==> src/rtl/debug_arbiter_pkg.sv <==
// debug_arbiter_pkg: shared sizes, requester ids and FSM encoding for the debug arbiter
package debug_arbiter_pkg;
  localparam int DEF_LOG_CORES = 3;
  localparam int DEF_DATA_WIDTH = 16;
  localparam logic ID_A = 1'b0;
  localparam logic ID_B = 1'b1;
  typedef enum logic [1:0] {IDLE, GRANT, RESP} state_t;
endpackage

==> src/rtl/debug_arbiter_if.sv <==
// debug_arbiter_if: both requester ports plus the shared debugger bus
interface debug_arbiter_if import debug_arbiter_pkg::*; #(
  parameter int LOG_CORES = DEF_LOG_CORES,
  parameter int DATA_WIDTH = DEF_DATA_WIDTH
);
  logic wb_req, wb_we, wb_ack, la_req, la_we, la_ack, debug_we;
  logic [LOG_CORES-1:0] wb_sel, la_sel, debug_sel;
  logic [4:0] wb_addr, la_addr, debug_addr;
  logic [DATA_WIDTH-1:0] wb_wdata, la_wdata, wb_rdata, la_rdata, debug_wdata, debug_rdata;
  modport master (
    output wb_req, wb_we, wb_sel, wb_addr, wb_wdata,
    output la_req, la_we, la_sel, la_addr, la_wdata, debug_rdata,
    input wb_ack, wb_rdata, la_ack, la_rdata, debug_sel, debug_addr, debug_we, debug_wdata
  );
  modport slave (
    input wb_req, wb_we, wb_sel, wb_addr, wb_wdata,
    input la_req, la_we, la_sel, la_addr, la_wdata, debug_rdata,
    output wb_ack, wb_rdata, la_ack, la_rdata, debug_sel, debug_addr, debug_we, debug_wdata
  );
endinterface

==> src/rtl/debug_arbiter_rr_arb2.sv <==
// rr_arb2: two-way round-robin pick; on a tie the requester not granted last wins
module rr_arb2 import debug_arbiter_pkg::*; (
  input logic req_a,
  input logic req_b,
  input logic last,
  output logic id,
  output logic valid
);
  assign valid = req_a | req_b;
  assign id = (req_a & req_b) ? ~last : (req_b ? ID_B : ID_A);
endmodule

==> src/rtl/debug_arbiter.sv <==
// debug_arbiter: shares one debugger bus between the wishbone and logic-analyzer requesters
module debug_arbiter import debug_arbiter_pkg::*; #(
  parameter int LOG_CORES = DEF_LOG_CORES,
  parameter int DATA_WIDTH = DEF_DATA_WIDTH
) (
  input logic wb_clk_i,
  input logic wb_rst_n,
  debug_arbiter_if.slave bus
);
  state_t state;
  logic last, id, win, win_valid, we_w;
  logic [LOG_CORES-1:0] sel_w;
  logic [4:0] addr_w;
  logic [DATA_WIDTH-1:0] wdata_w;
  rr_arb2 u_rr (.req_a(bus.wb_req), .req_b(bus.la_req), .last(last), .id(win), .valid(win_valid));
  assign we_w = win ? bus.la_we : bus.wb_we;
  assign sel_w = win ? bus.la_sel : bus.wb_sel;
  assign addr_w = win ? bus.la_addr : bus.wb_addr;
  assign wdata_w = win ? bus.la_wdata : bus.wb_wdata;
  // debug_* registers double as the latched request fields; they hold data only during GRANT
  always_ff @(posedge wb_clk_i) begin
    if (!wb_rst_n) begin
      state <= IDLE;
      last <= ID_B;
      id <= ID_A;
      bus.debug_sel <= '0;
      bus.debug_addr <= '0;
      bus.debug_we <= 1'b0;
      bus.debug_wdata <= '0;
      bus.wb_ack <= 1'b0;
      bus.la_ack <= 1'b0;
      bus.wb_rdata <= '0;
      bus.la_rdata <= '0;
    end else begin
      bus.debug_sel <= '0;
      bus.debug_addr <= '0;
      bus.debug_we <= 1'b0;
      bus.debug_wdata <= '0;
      bus.wb_ack <= 1'b0;
      bus.la_ack <= 1'b0;
      case (state)
        IDLE: if (win_valid) begin
          state <= GRANT;
          last <= win;
          id <= win;
          bus.debug_sel <= sel_w;
          bus.debug_addr <= addr_w;
          bus.debug_we <= we_w;
          bus.debug_wdata <= wdata_w;
        end
        GRANT: begin
          state <= RESP;
          bus.wb_ack <= id == ID_A;
          bus.la_ack <= id == ID_B;
          if (!bus.debug_we && id == ID_A) bus.wb_rdata <= bus.debug_rdata;
          if (!bus.debug_we && id == ID_B) bus.la_rdata <= bus.debug_rdata;
        end
        default: state <= IDLE;
      endcase
    end
  end
endmodule

==> src/flat_wrapper.sv <==
// flat-port wrapper written by rule: the top's interface ports become plain ports
module debug_arbiter_flat import debug_arbiter_pkg::*;
#(
  parameter int LOG_CORES = DEF_LOG_CORES,
  parameter int DATA_WIDTH = DEF_DATA_WIDTH
)
  (wb_clk_i, wb_rst_n, bus_wb_req, bus_wb_we, bus_wb_sel, bus_wb_addr, bus_wb_wdata, bus_la_req, bus_la_we, bus_la_sel, bus_la_addr, bus_la_wdata, bus_debug_rdata, bus_wb_ack, bus_wb_rdata, bus_la_ack, bus_la_rdata, bus_debug_sel, bus_debug_addr, bus_debug_we, bus_debug_wdata);
  debug_arbiter_if #(.LOG_CORES(LOG_CORES), .DATA_WIDTH(DATA_WIDTH)) bus_i ();
  input logic wb_clk_i;
  input logic wb_rst_n;
  input wire logic [$bits(bus_i.wb_req)-1:0] bus_wb_req;
  input wire logic [$bits(bus_i.wb_we)-1:0] bus_wb_we;
  input wire logic [$bits(bus_i.wb_sel)-1:0] bus_wb_sel;
  input wire logic [$bits(bus_i.wb_addr)-1:0] bus_wb_addr;
  input wire logic [$bits(bus_i.wb_wdata)-1:0] bus_wb_wdata;
  input wire logic [$bits(bus_i.la_req)-1:0] bus_la_req;
  input wire logic [$bits(bus_i.la_we)-1:0] bus_la_we;
  input wire logic [$bits(bus_i.la_sel)-1:0] bus_la_sel;
  input wire logic [$bits(bus_i.la_addr)-1:0] bus_la_addr;
  input wire logic [$bits(bus_i.la_wdata)-1:0] bus_la_wdata;
  input wire logic [$bits(bus_i.debug_rdata)-1:0] bus_debug_rdata;
  output wire logic [$bits(bus_i.wb_ack)-1:0] bus_wb_ack;
  output wire logic [$bits(bus_i.wb_rdata)-1:0] bus_wb_rdata;
  output wire logic [$bits(bus_i.la_ack)-1:0] bus_la_ack;
  output wire logic [$bits(bus_i.la_rdata)-1:0] bus_la_rdata;
  output wire logic [$bits(bus_i.debug_sel)-1:0] bus_debug_sel;
  output wire logic [$bits(bus_i.debug_addr)-1:0] bus_debug_addr;
  output wire logic [$bits(bus_i.debug_we)-1:0] bus_debug_we;
  output wire logic [$bits(bus_i.debug_wdata)-1:0] bus_debug_wdata;
  assign bus_i.wb_req = bus_wb_req;
  assign bus_i.wb_we = bus_wb_we;
  assign bus_i.wb_sel = bus_wb_sel;
  assign bus_i.wb_addr = bus_wb_addr;
  assign bus_i.wb_wdata = bus_wb_wdata;
  assign bus_i.la_req = bus_la_req;
  assign bus_i.la_we = bus_la_we;
  assign bus_i.la_sel = bus_la_sel;
  assign bus_i.la_addr = bus_la_addr;
  assign bus_i.la_wdata = bus_la_wdata;
  assign bus_i.debug_rdata = bus_debug_rdata;
  assign bus_wb_ack = bus_i.wb_ack;
  assign bus_wb_rdata = bus_i.wb_rdata;
  assign bus_la_ack = bus_i.la_ack;
  assign bus_la_rdata = bus_i.la_rdata;
  assign bus_debug_sel = bus_i.debug_sel;
  assign bus_debug_addr = bus_i.debug_addr;
  assign bus_debug_we = bus_i.debug_we;
  assign bus_debug_wdata = bus_i.debug_wdata;
  debug_arbiter #(.LOG_CORES(LOG_CORES), .DATA_WIDTH(DATA_WIDTH)) u_core (.wb_clk_i(wb_clk_i), .wb_rst_n(wb_rst_n), .bus(bus_i));
endmodule
==> config.mk <==
export PLATFORM = ihp-sg13g2
export DESIGN_NAME = debug_arbiter_flat
export DESIGN_NICKNAME = d
export VERILOG_FILES = /design/src/rtl/debug_arbiter_pkg.sv /design/src/rtl/debug_arbiter_if.sv /design/src/rtl/debug_arbiter_rr_arb2.sv /design/src/rtl/debug_arbiter.sv /design/src/flat_wrapper.sv
export SDC_FILE = /design/constraint.sdc
export NUM_CORES = 1
export LEC_CHECK = 0
export BUFFER_PORTS_ARGS = -buffer_cell sg13g2_buf_2
export CAP_MARGIN = 20
export CORE_AREA = 22 22 123 126
export CTS_CLUSTER_DIAMETER = 50
export CTS_CLUSTER_SIZE = 7
export DETAILED_ROUTE_END_ITERATION = 10
export DIE_AREA = 0 0 145 148
export PLACE_DENSITY = 0.86
export SLEW_MARGIN = 20
export SYNTH_ARGS = -nofsm -noshare
export SYNTH_HDL_FRONTEND = slang
export SYNTH_SLANG_ARGS = --single-unit
export TNS_END_PERCENT = 50
==> constraint.sdc <==
create_clock -name wb_clk_i -period 1.5 [get_ports wb_clk_i]
set_input_delay 0.15 -clock wb_clk_i [delete_from_list [all_inputs] [get_ports wb_clk_i]]
set_output_delay 0.15 -clock wb_clk_i [all_outputs]
set_load 0.03 [all_outputs]
==> flow_summary.json, run 1 <==
{
  "startpoint": "u_core.last",
  "reg2reg_from": "u_core.last",
  "multi_input_area_mm2": 0.00188,
  "cp_cell_sequence": "and2_1, buf_1, o21ai_1, a21oi_1, dlygate4sd3_1",
  "port_buffers": 128,
  "ys_warn_count": 1,
  "gp_congestion": 0.622,
  "fin_setup_tns_ps": 0,
  "wirelength_mm": 13.5,
  "hold_depth": 3,
  "post-route-min-period_ps": 1330,
  "antenna_found_initial": 0,
  "antenna_left": 0,
  "drv_fanout": 1,
  "tap_cells": 0,
  "cp.required_ps": 1710,
  "avgSynthCellArea_um2": 19.8,
  "die_area_mm2": 0.0215,
  "rsz0062_at_grt": "no",
  "fillers": 413,
  "slew_headroom_pct": 91.6,
  "placed_cell_area_mm2": 0.00681,
  "syn_area_mm2": 0.00520,
  "path_max_fanout": 8,
  "netlist_instances": 262,
  "nets": 572,
  "maxCapViolations": 0,
  "grt_max_degree": 17,
  "dieHeight_um": 148,
  "die_w_um": 145,
  "finalHoldViolCount": 0,
  "holdCritStartpoint": "bus_wb_wdata[0]",
  "n_antenna_cell": 0,
  "finalSetupViolations": 0,
  "cts_buffer_depth": 2,
  "critPathBufInv": 2,
  "cellPowerDensity_mw_per_mm2": 542,
  "hold_path_end": "u_core.bus.debug_wdata[0]",
  "clk_pin_slew_worst_paths_ps": 30,
  "hp-class": "in2reg",
  "dp_hpwl_mm": 9.89,
  "ctsResizeCount": 0,
  "rows": 27,
  "crit_path_end_kind": "register",
  "rr_worst_depth": 5,
  "vias": 2609,
  "register_area_mm2": 0.00309,
  "io_pins": 129,
  "worstSetupPathType": "reg2reg",
  "vdd_drop_max_uv": 3840,
  "status": "finished, violations left",
  "cp-start-kind": "register",
  "detail_route.vias_per_cell": 5.21,
  "leakage_nw": 232,
  "drive_above_1_share_pct": 31.3,
  "arrival_ps": 1540,
  "cts_tree": "built",
  "cts_sinks": 63,
  "grt_pass1_vias": 2857,
  "dr.first_iter.drc_count": 150,
  "ys_ff_latch": 63,
  "grt_use_total_pct": 8.59,
  "worst_pin_slew_ps": 210,
  "violations": "fanout limit",
  "max_clock_freq_ghz": 0.751,
  "critPathSlowestCell": "dlygate4sd3_1",
  "grt_pass1_wl_mm": 20.0,
  "drc": 0,
  "start_util_pct": 50.5,
  "yosysUniqueCellTypes": 21,
  "slew_viol_final": 0,
  "clock-root-buffer": "buf_4",
  "metal2_length_mm": 6.40,
  "slowest_delay_ps": 380,
  "dr_wl_metal4_um": 396,
  "numCtsBuffers": 17,
  "power.total_w": 0.00412,
  "yosysSeqAreaShare_pct": 59.4,
  "clk_latency_ps": 330,
  "syn_to_final_growth_pct": 46.5,
  "drtPass1Iterations": 4,
  "design_area_mm2": 0.00761,
  "timing.reg2reg.setup_slack_ps": 170,
  "period_share_pct": 88.7,
  "drt-wirelength-per-cell_um": 26.9,
  "dr_wl_metal3_mm": 6.68,
  "setup_slack_ps": 169,
  "fin_skew_ps": 4.77,
  "dpl_worst_slack_ps": 388,
  "coreArea_mm2": 0.0103,
  "cp_top_family": "buffers and inverters",
  "worstReg2RegEnd": "u_core.bus.debug_addr[0]",
  "gr-total-overflow": 0,
  "cts.htree.levels": 4
}
## cells by family (layout without fill, tap and decap cells)
group | count (synthesis) | in the layout | share of synthesized area, %
and+or+nand+nor | 86 | 86 | 15.2
AOI/OAI and AO/OA | 54 | 54 | 9.64
buffers and inverters | 26 | 203 | 4.22
muxes | 32 | 32 | 11.4
DFF | 63 | 63 | 59.4
other | 1 | 63 | 0.140
## cell usage after synthesis
cell type,instances,area share (%)
dfrbpq_1,63,59
and2_1,49,8.6
nand3_1,27,4.7
a21oi_1,26,4.5
mux2_1,26,9.1
o21ai_1,25,4.4
buf_1,15,2.1
mux2_2,6,2.3
buf_2,4,0.70
inv_1,4,0.42
a21o_1,3,0.73
buf_4,2,0.56
nand2_1,2,0.28
nor2_1,2,0.28
nor3_1,2,0.35
buf_8,1,0.45
nand2b_2,1,0.28
nor3_2,1,0.31
or2_1,1,0.17
or3_2,1,0.28
tiehi,1,0.14
## layout by cell type, fill, tap and decap left out
cell / synthesis / final
buf_2: 4 / 130
dfrbpq_1: 63 / 63
tiehi: 1 / 63
and2_1: 49 / 49
nand3_1: 27 / 27
buf_1: 15 / 27
a21oi_1: 26 / 26
mux2_1: 26 / 26
o21ai_1: 25 / 25
dlygate4sd3_1: 0 / 23
buf_8: 1 / 16
mux2_2: 6 / 6
inv_1: 4 / 5
a21o_1: 3 / 3
nand2_1: 2 / 2
nor2_1: 2 / 2
nor3_1: 2 / 2
buf_4: 2 / 2
or2_1: 1 / 1
nand2b_2: 1 / 1
or3_2: 1 / 1
nor3_2: 1 / 1
## power breakdown
part	total [W]	switching (W)	internal, W
combinational	0.000472	0.000263	0.000209
sequential	0.00240	0.0000212	0.00238
clock	0.00125	0.000443	0.000803
total	0.00412	0.000727	0.00339
## per-layer routing
metal   part of all wire (%)  track usage (%)  up-vias
Metal5                     0                0        -
Metal2                    48             19.6     1172
Metal1                     -                -     1366
Metal4                   2.9            0.220        0
Metal3                    50             15.1       71
## state kept, by name, summed over array words and instances, names as in the netlist
name	cells
u_core.state	2
u_core.bus.debug_we	1
u_core.bus.debug_addr	5
u_core.bus.debug_sel	3
u_core.bus.wb_rdata	16
u_core.bus.debug_wdata	16
u_core.bus.la_rdata	16
u_core.id	1
u_core.bus.la_ack	1
u_core.bus.wb_ack	1
u_core.last	1
## area by class of cell
type,count,area share (%)
repair buffers,181,23.2
clock buffers,17,5.15
flip-flops and latches,63,40.5
tie cells,63,6.01
inverters,4,0.286
multi-input cells,172,24.7
clock inverters,1,0.0715
## tightest hold or removal path: stages
cell	delay, ps
buf_2	60
o21ai_1	40
a21oi_1	60
## stage by stage
stage	hold WS (ps)	util, %	std cells
2_1_floorplan	247	-	324
3_3_place_gp	264	66.2	457
3_5_place_dp	271	66.2	457
4_1_cts	0.251	73.2	495
5_1_grt	0.0565	74.0	501
6_report	11.2	74.0	501
## what timing repair did
| item | CTS | global route |
|---|---|---|
| endpoints found under the hold margin | 15 | 3 |
| setup endpoints to repair | 0 | 5 |
| hold buffers | 20 | 3 |
| setup buffers | 0 | 3 |
## worst max-delay path by stage
stage                                             to  slack [ps]  cells past startpoint
after floorplan              u_core.bus.la_rdata[10]         550                      4
after global placement    u_core.bus.debug_wdata[14]         450                      4
after global routing        u_core.bus.debug_addr[0]         120                      5
after CTS                   u_core.bus.debug_addr[0]          40                      5
after detailed placement  u_core.bus.debug_wdata[14]         390                      4
final                       u_core.bus.debug_addr[0]         170                      5
(Power assumes the default switching activity.)
==> inputs of run 2 (changes only) <==
--- a/config.mk
+++ b/config.mk
@@ -5,14 +5,14 @@
 export SDC_FILE = /design/constraint.sdc
 export NUM_CORES = 1
 export LEC_CHECK = 0
-export BUFFER_PORTS_ARGS = -buffer_cell sg13g2_buf_2
 export CAP_MARGIN = 20
-export CORE_AREA = 22 22 123 126
+export CORE_AREA = 22 22 112 115
 export CTS_CLUSTER_DIAMETER = 50
 export CTS_CLUSTER_SIZE = 7
 export DETAILED_ROUTE_END_ITERATION = 10
-export DIE_AREA = 0 0 145 148
-export PLACE_DENSITY = 0.86
+export DIE_AREA = 0 0 134 137
+export DONT_BUFFER_PORTS = 1
+export PLACE_DENSITY = 0.87
 export SLEW_MARGIN = 20
 export SYNTH_ARGS = -nofsm -noshare
 export SYNTH_HDL_FRONTEND = slang
==> run 2 against run 1 <==
Against the previous run: the flow finishes with violations (hold timing, fanout limit); flip-flop and latch count did not move; final area fell by 5.3%; worst hold slack got worse by 43 ps; worst setup slack got worse by 160 ps; clock power barely moved; maximum frequency fell by 11%; clock skew fell by 1.5 ps; critical endpoint is now u_core.bus.debug_wdata[15]; highest routed layer is now Metal5.
==> flow_summary.json, run 2 (synthesized netlist as in run 1, its figures left out) <==
{
  "status": "finished, violations left",
  "violations": "hold timing, fanout limit",
  "antenna_found_initial": 0,
  "fillers": 191,
  "drc": 0,
  "maxCapViolations": 0,
  "hold_path_end": "u_core.bus.debug_wdata[14]",
  "dr.first_iter.drc_count": 200,
  "antenna_left": 0,
  "io_pins": 129,
  "cellPowerDensity_mw_per_mm2": 571,
  "startpoint": "u_core.last",
  "n_antenna_cell": 0,
  "slew_headroom_pct": 88.4,
  "period_share_pct": 99.2,
  "rows": 24,
  "fin_skew_ps": 3.30,
  "crit_path_end_kind": "register",
  "dieHeight_um": 137,
  "p_switching_w": 0.000728,
  "crit_top_cell": "dlygate4sd3_1",
  "numCtsBuffers": 17,
  "max_clock_freq_ghz": 0.672,
  "power.total_w": 0.00411,
  "hp-class": "in2reg",
  "start_util_pct": 63.8,
  "vias": 2516,
  "worstSetupPathType": "reg2reg",
  "die_w_um": 134,
  "finalSetupViolations": 0,
  "vdd_drop_max_uv": 3160,
  "critPathSlowestCell": "dlygate4sd3_1",
  "swShare_pct": 17.7,
  "reg_top3": "u_core.bus.debug_wdata: 16 flops, u_core.bus.la_rdata: 16 flops, u_core.bus.wb_rdata: 16 flops",
  "cp-start-kind": "register",
  "fin_cells": 413,
  "worstReg2RegEnd": "u_core.bus.debug_wdata[15]",
  "mostFrequentLayoutCell": "dlygate4sd3_1",
  "clock-root-buffer": "buf_4",
  "gr-total-overflow": 0,
  "post-route-min-period_ps": 1490,
  "worst_pin_slew_ps": 290,
  "gp_congestion": 0.586,
  "detail_route.vias_per_cell": 6.09,
  "drt-wirelength-per-cell_um": 34.5,
  "clkPwrFrac_pct": 30.7,
  "nets": 484,
  "dp_cells": 319,
  "comb_power_share_pct": 8.7,
  "grt_use_total_pct": 10.7,
  "internal_power_w": 0.00338,
  "holdWs_ps": -31.6,
  "cts_tree": "built",
  "layout_common_cells": "72 x dlygate4sd3_1, 63 x dfrbpq_1, 63 x tiehi",
  "holdCritStartpoint": "bus_wb_wdata[14]",
  "dp_hpwl_mm": 8.30,
  "cp_cell_sequence": "nand2_2, buf_8, nand3_1, dlygate4sd3_1, a21oi_1, dlygate4sd3_1",
  "cts_buffer_depth": 2,
  "timing.reg2reg.setup_slack_ps": 10,
  "wirelength_mm": 14.2,
  "reg2reg_from": "u_core.last",
  "grt_max_degree": 51,
  "grt_pass1_vias": 2624,
  "cts_sinks": 63,
  "syn_to_final_growth_pct": 38.7,
  "slowest_delay_ps": 400,
  "cp.required_ps": 1710,
  "pwr-share-seq_pct": 60.7,
  "drive_above_1_share_pct": 7.51,
  "path_max_fanout": 8,
  "drtPass1Iterations": 4,
  "hold_depth": 2,
  "port_buffers": 0,
  "die_area_mm2": 0.0184,
  "grt_pass1_wl_mm": 20.8,
  "tap_cells": 0,
  "arrival_ps": 1700,
  "slew_viol_final": 0,
  "clk_pin_slew_worst_paths_ps": 30,
  "dpl_worst_slack_ps": 380,
  "setup_slack_ps": 12.2,
  "leakage_nw": 137,
  "drv_fanout": 1,
  "final_util_pct": 88.5,
  "clk_latency_ps": 330,
  "coreArea_mm2": 0.00814,
  "rr_worst_depth": 6,
  "cts.htree.levels": 4,
  "finalHoldViolCount": 1
}
## run 2: cell types whose count changed in the layout (fill, tap and decap cells not counted)
cell and change:
buf_2 -128, dlygate4sd3_1 +49, buf_1 -10, buf_8 +1
nand2_1 -1, nand2_2 +1
## run 2: worst max-delay path, delay by kind of cell (launching register included)
kind,cells,cell delay [ps]
AND/OR/NAND/NOR,2,170
buffers and inverters,3,890
AO/OA/AOI/OAI,1,100
flip-flops,1,200
## run 2: repair_timing
item	CTS	global route
gates resized for setup	0	3
setup buffers	0	4
setup endpoints to repair	0	7
hold endpoints to repair	29	0
hold buffers	74	0
## run 2: how the worst max path moves through the flow
| stage | endpoint | slack (ps) | depth (start not counted) |
|---|---|---|---|
| after floorplan | u_core.bus.la_rdata[10] | 550 | 4 |
| after global placement | u_core.bus.la_rdata[4] | 380 | 3 |
| after detailed placement | u_core.bus.la_rdata[4] | 380 | 3 |
| after CTS | u_core.bus.debug_wdata[14] | 20 | 5 |
| after global routing | u_core.bus.debug_wdata[15] | -2 | 6 |
| final | u_core.bus.debug_wdata[15] | 10 | 6 |
## run 2: through the flow
stage / setup TNS [ps] / cell area [um2]
6_report: 0 / 7200
3_5_place_dp: 0 / 5580
3_3_place_gp: 0 / 5580
5_1_grt: -1.69 / 7200
2_1_floorplan: 0 / 5650
4_1_cts: 0 / 7180
## run 2: metal layers
layer | global-route usage, % | wire [um] | part of all wire (%)
Metal2 | 26.9 | 7000 | 49
Metal3 | 17.0 | 6520 | 46
Metal4 | 0.201 | 726 | 5.1
Metal5 | 0 | 2 | 0.014
## run 2: final cells by class
cell class                 count  area (um2)  share of cell area (%)
clock inverter                 1        5.44                  0.0755
inverter                       4        21.8                   0.302
clock buffer                  17         392                    5.44
multi-input combinational    172        1890                    26.2
sequential                    63        3090                    42.8
timing repair buffer          93        1360                    18.8
tie                           63         457                    6.35
## run 2: power by group through the flow
stage / logic [W] / clock network [W] / registers, W
final: 0.000356 / 0.00126 / 0.00249
after global routing: 0.000379 / 0.00133 / 0.00250
after CTS: 0.000316 / 0.00126 / 0.00249
after detailed placement: 0.000194 / 0 / 0.00251
after global placement: 0.000187 / 0 / 0.00251
after floorplan: 0.000180 / 0 / 0.00249
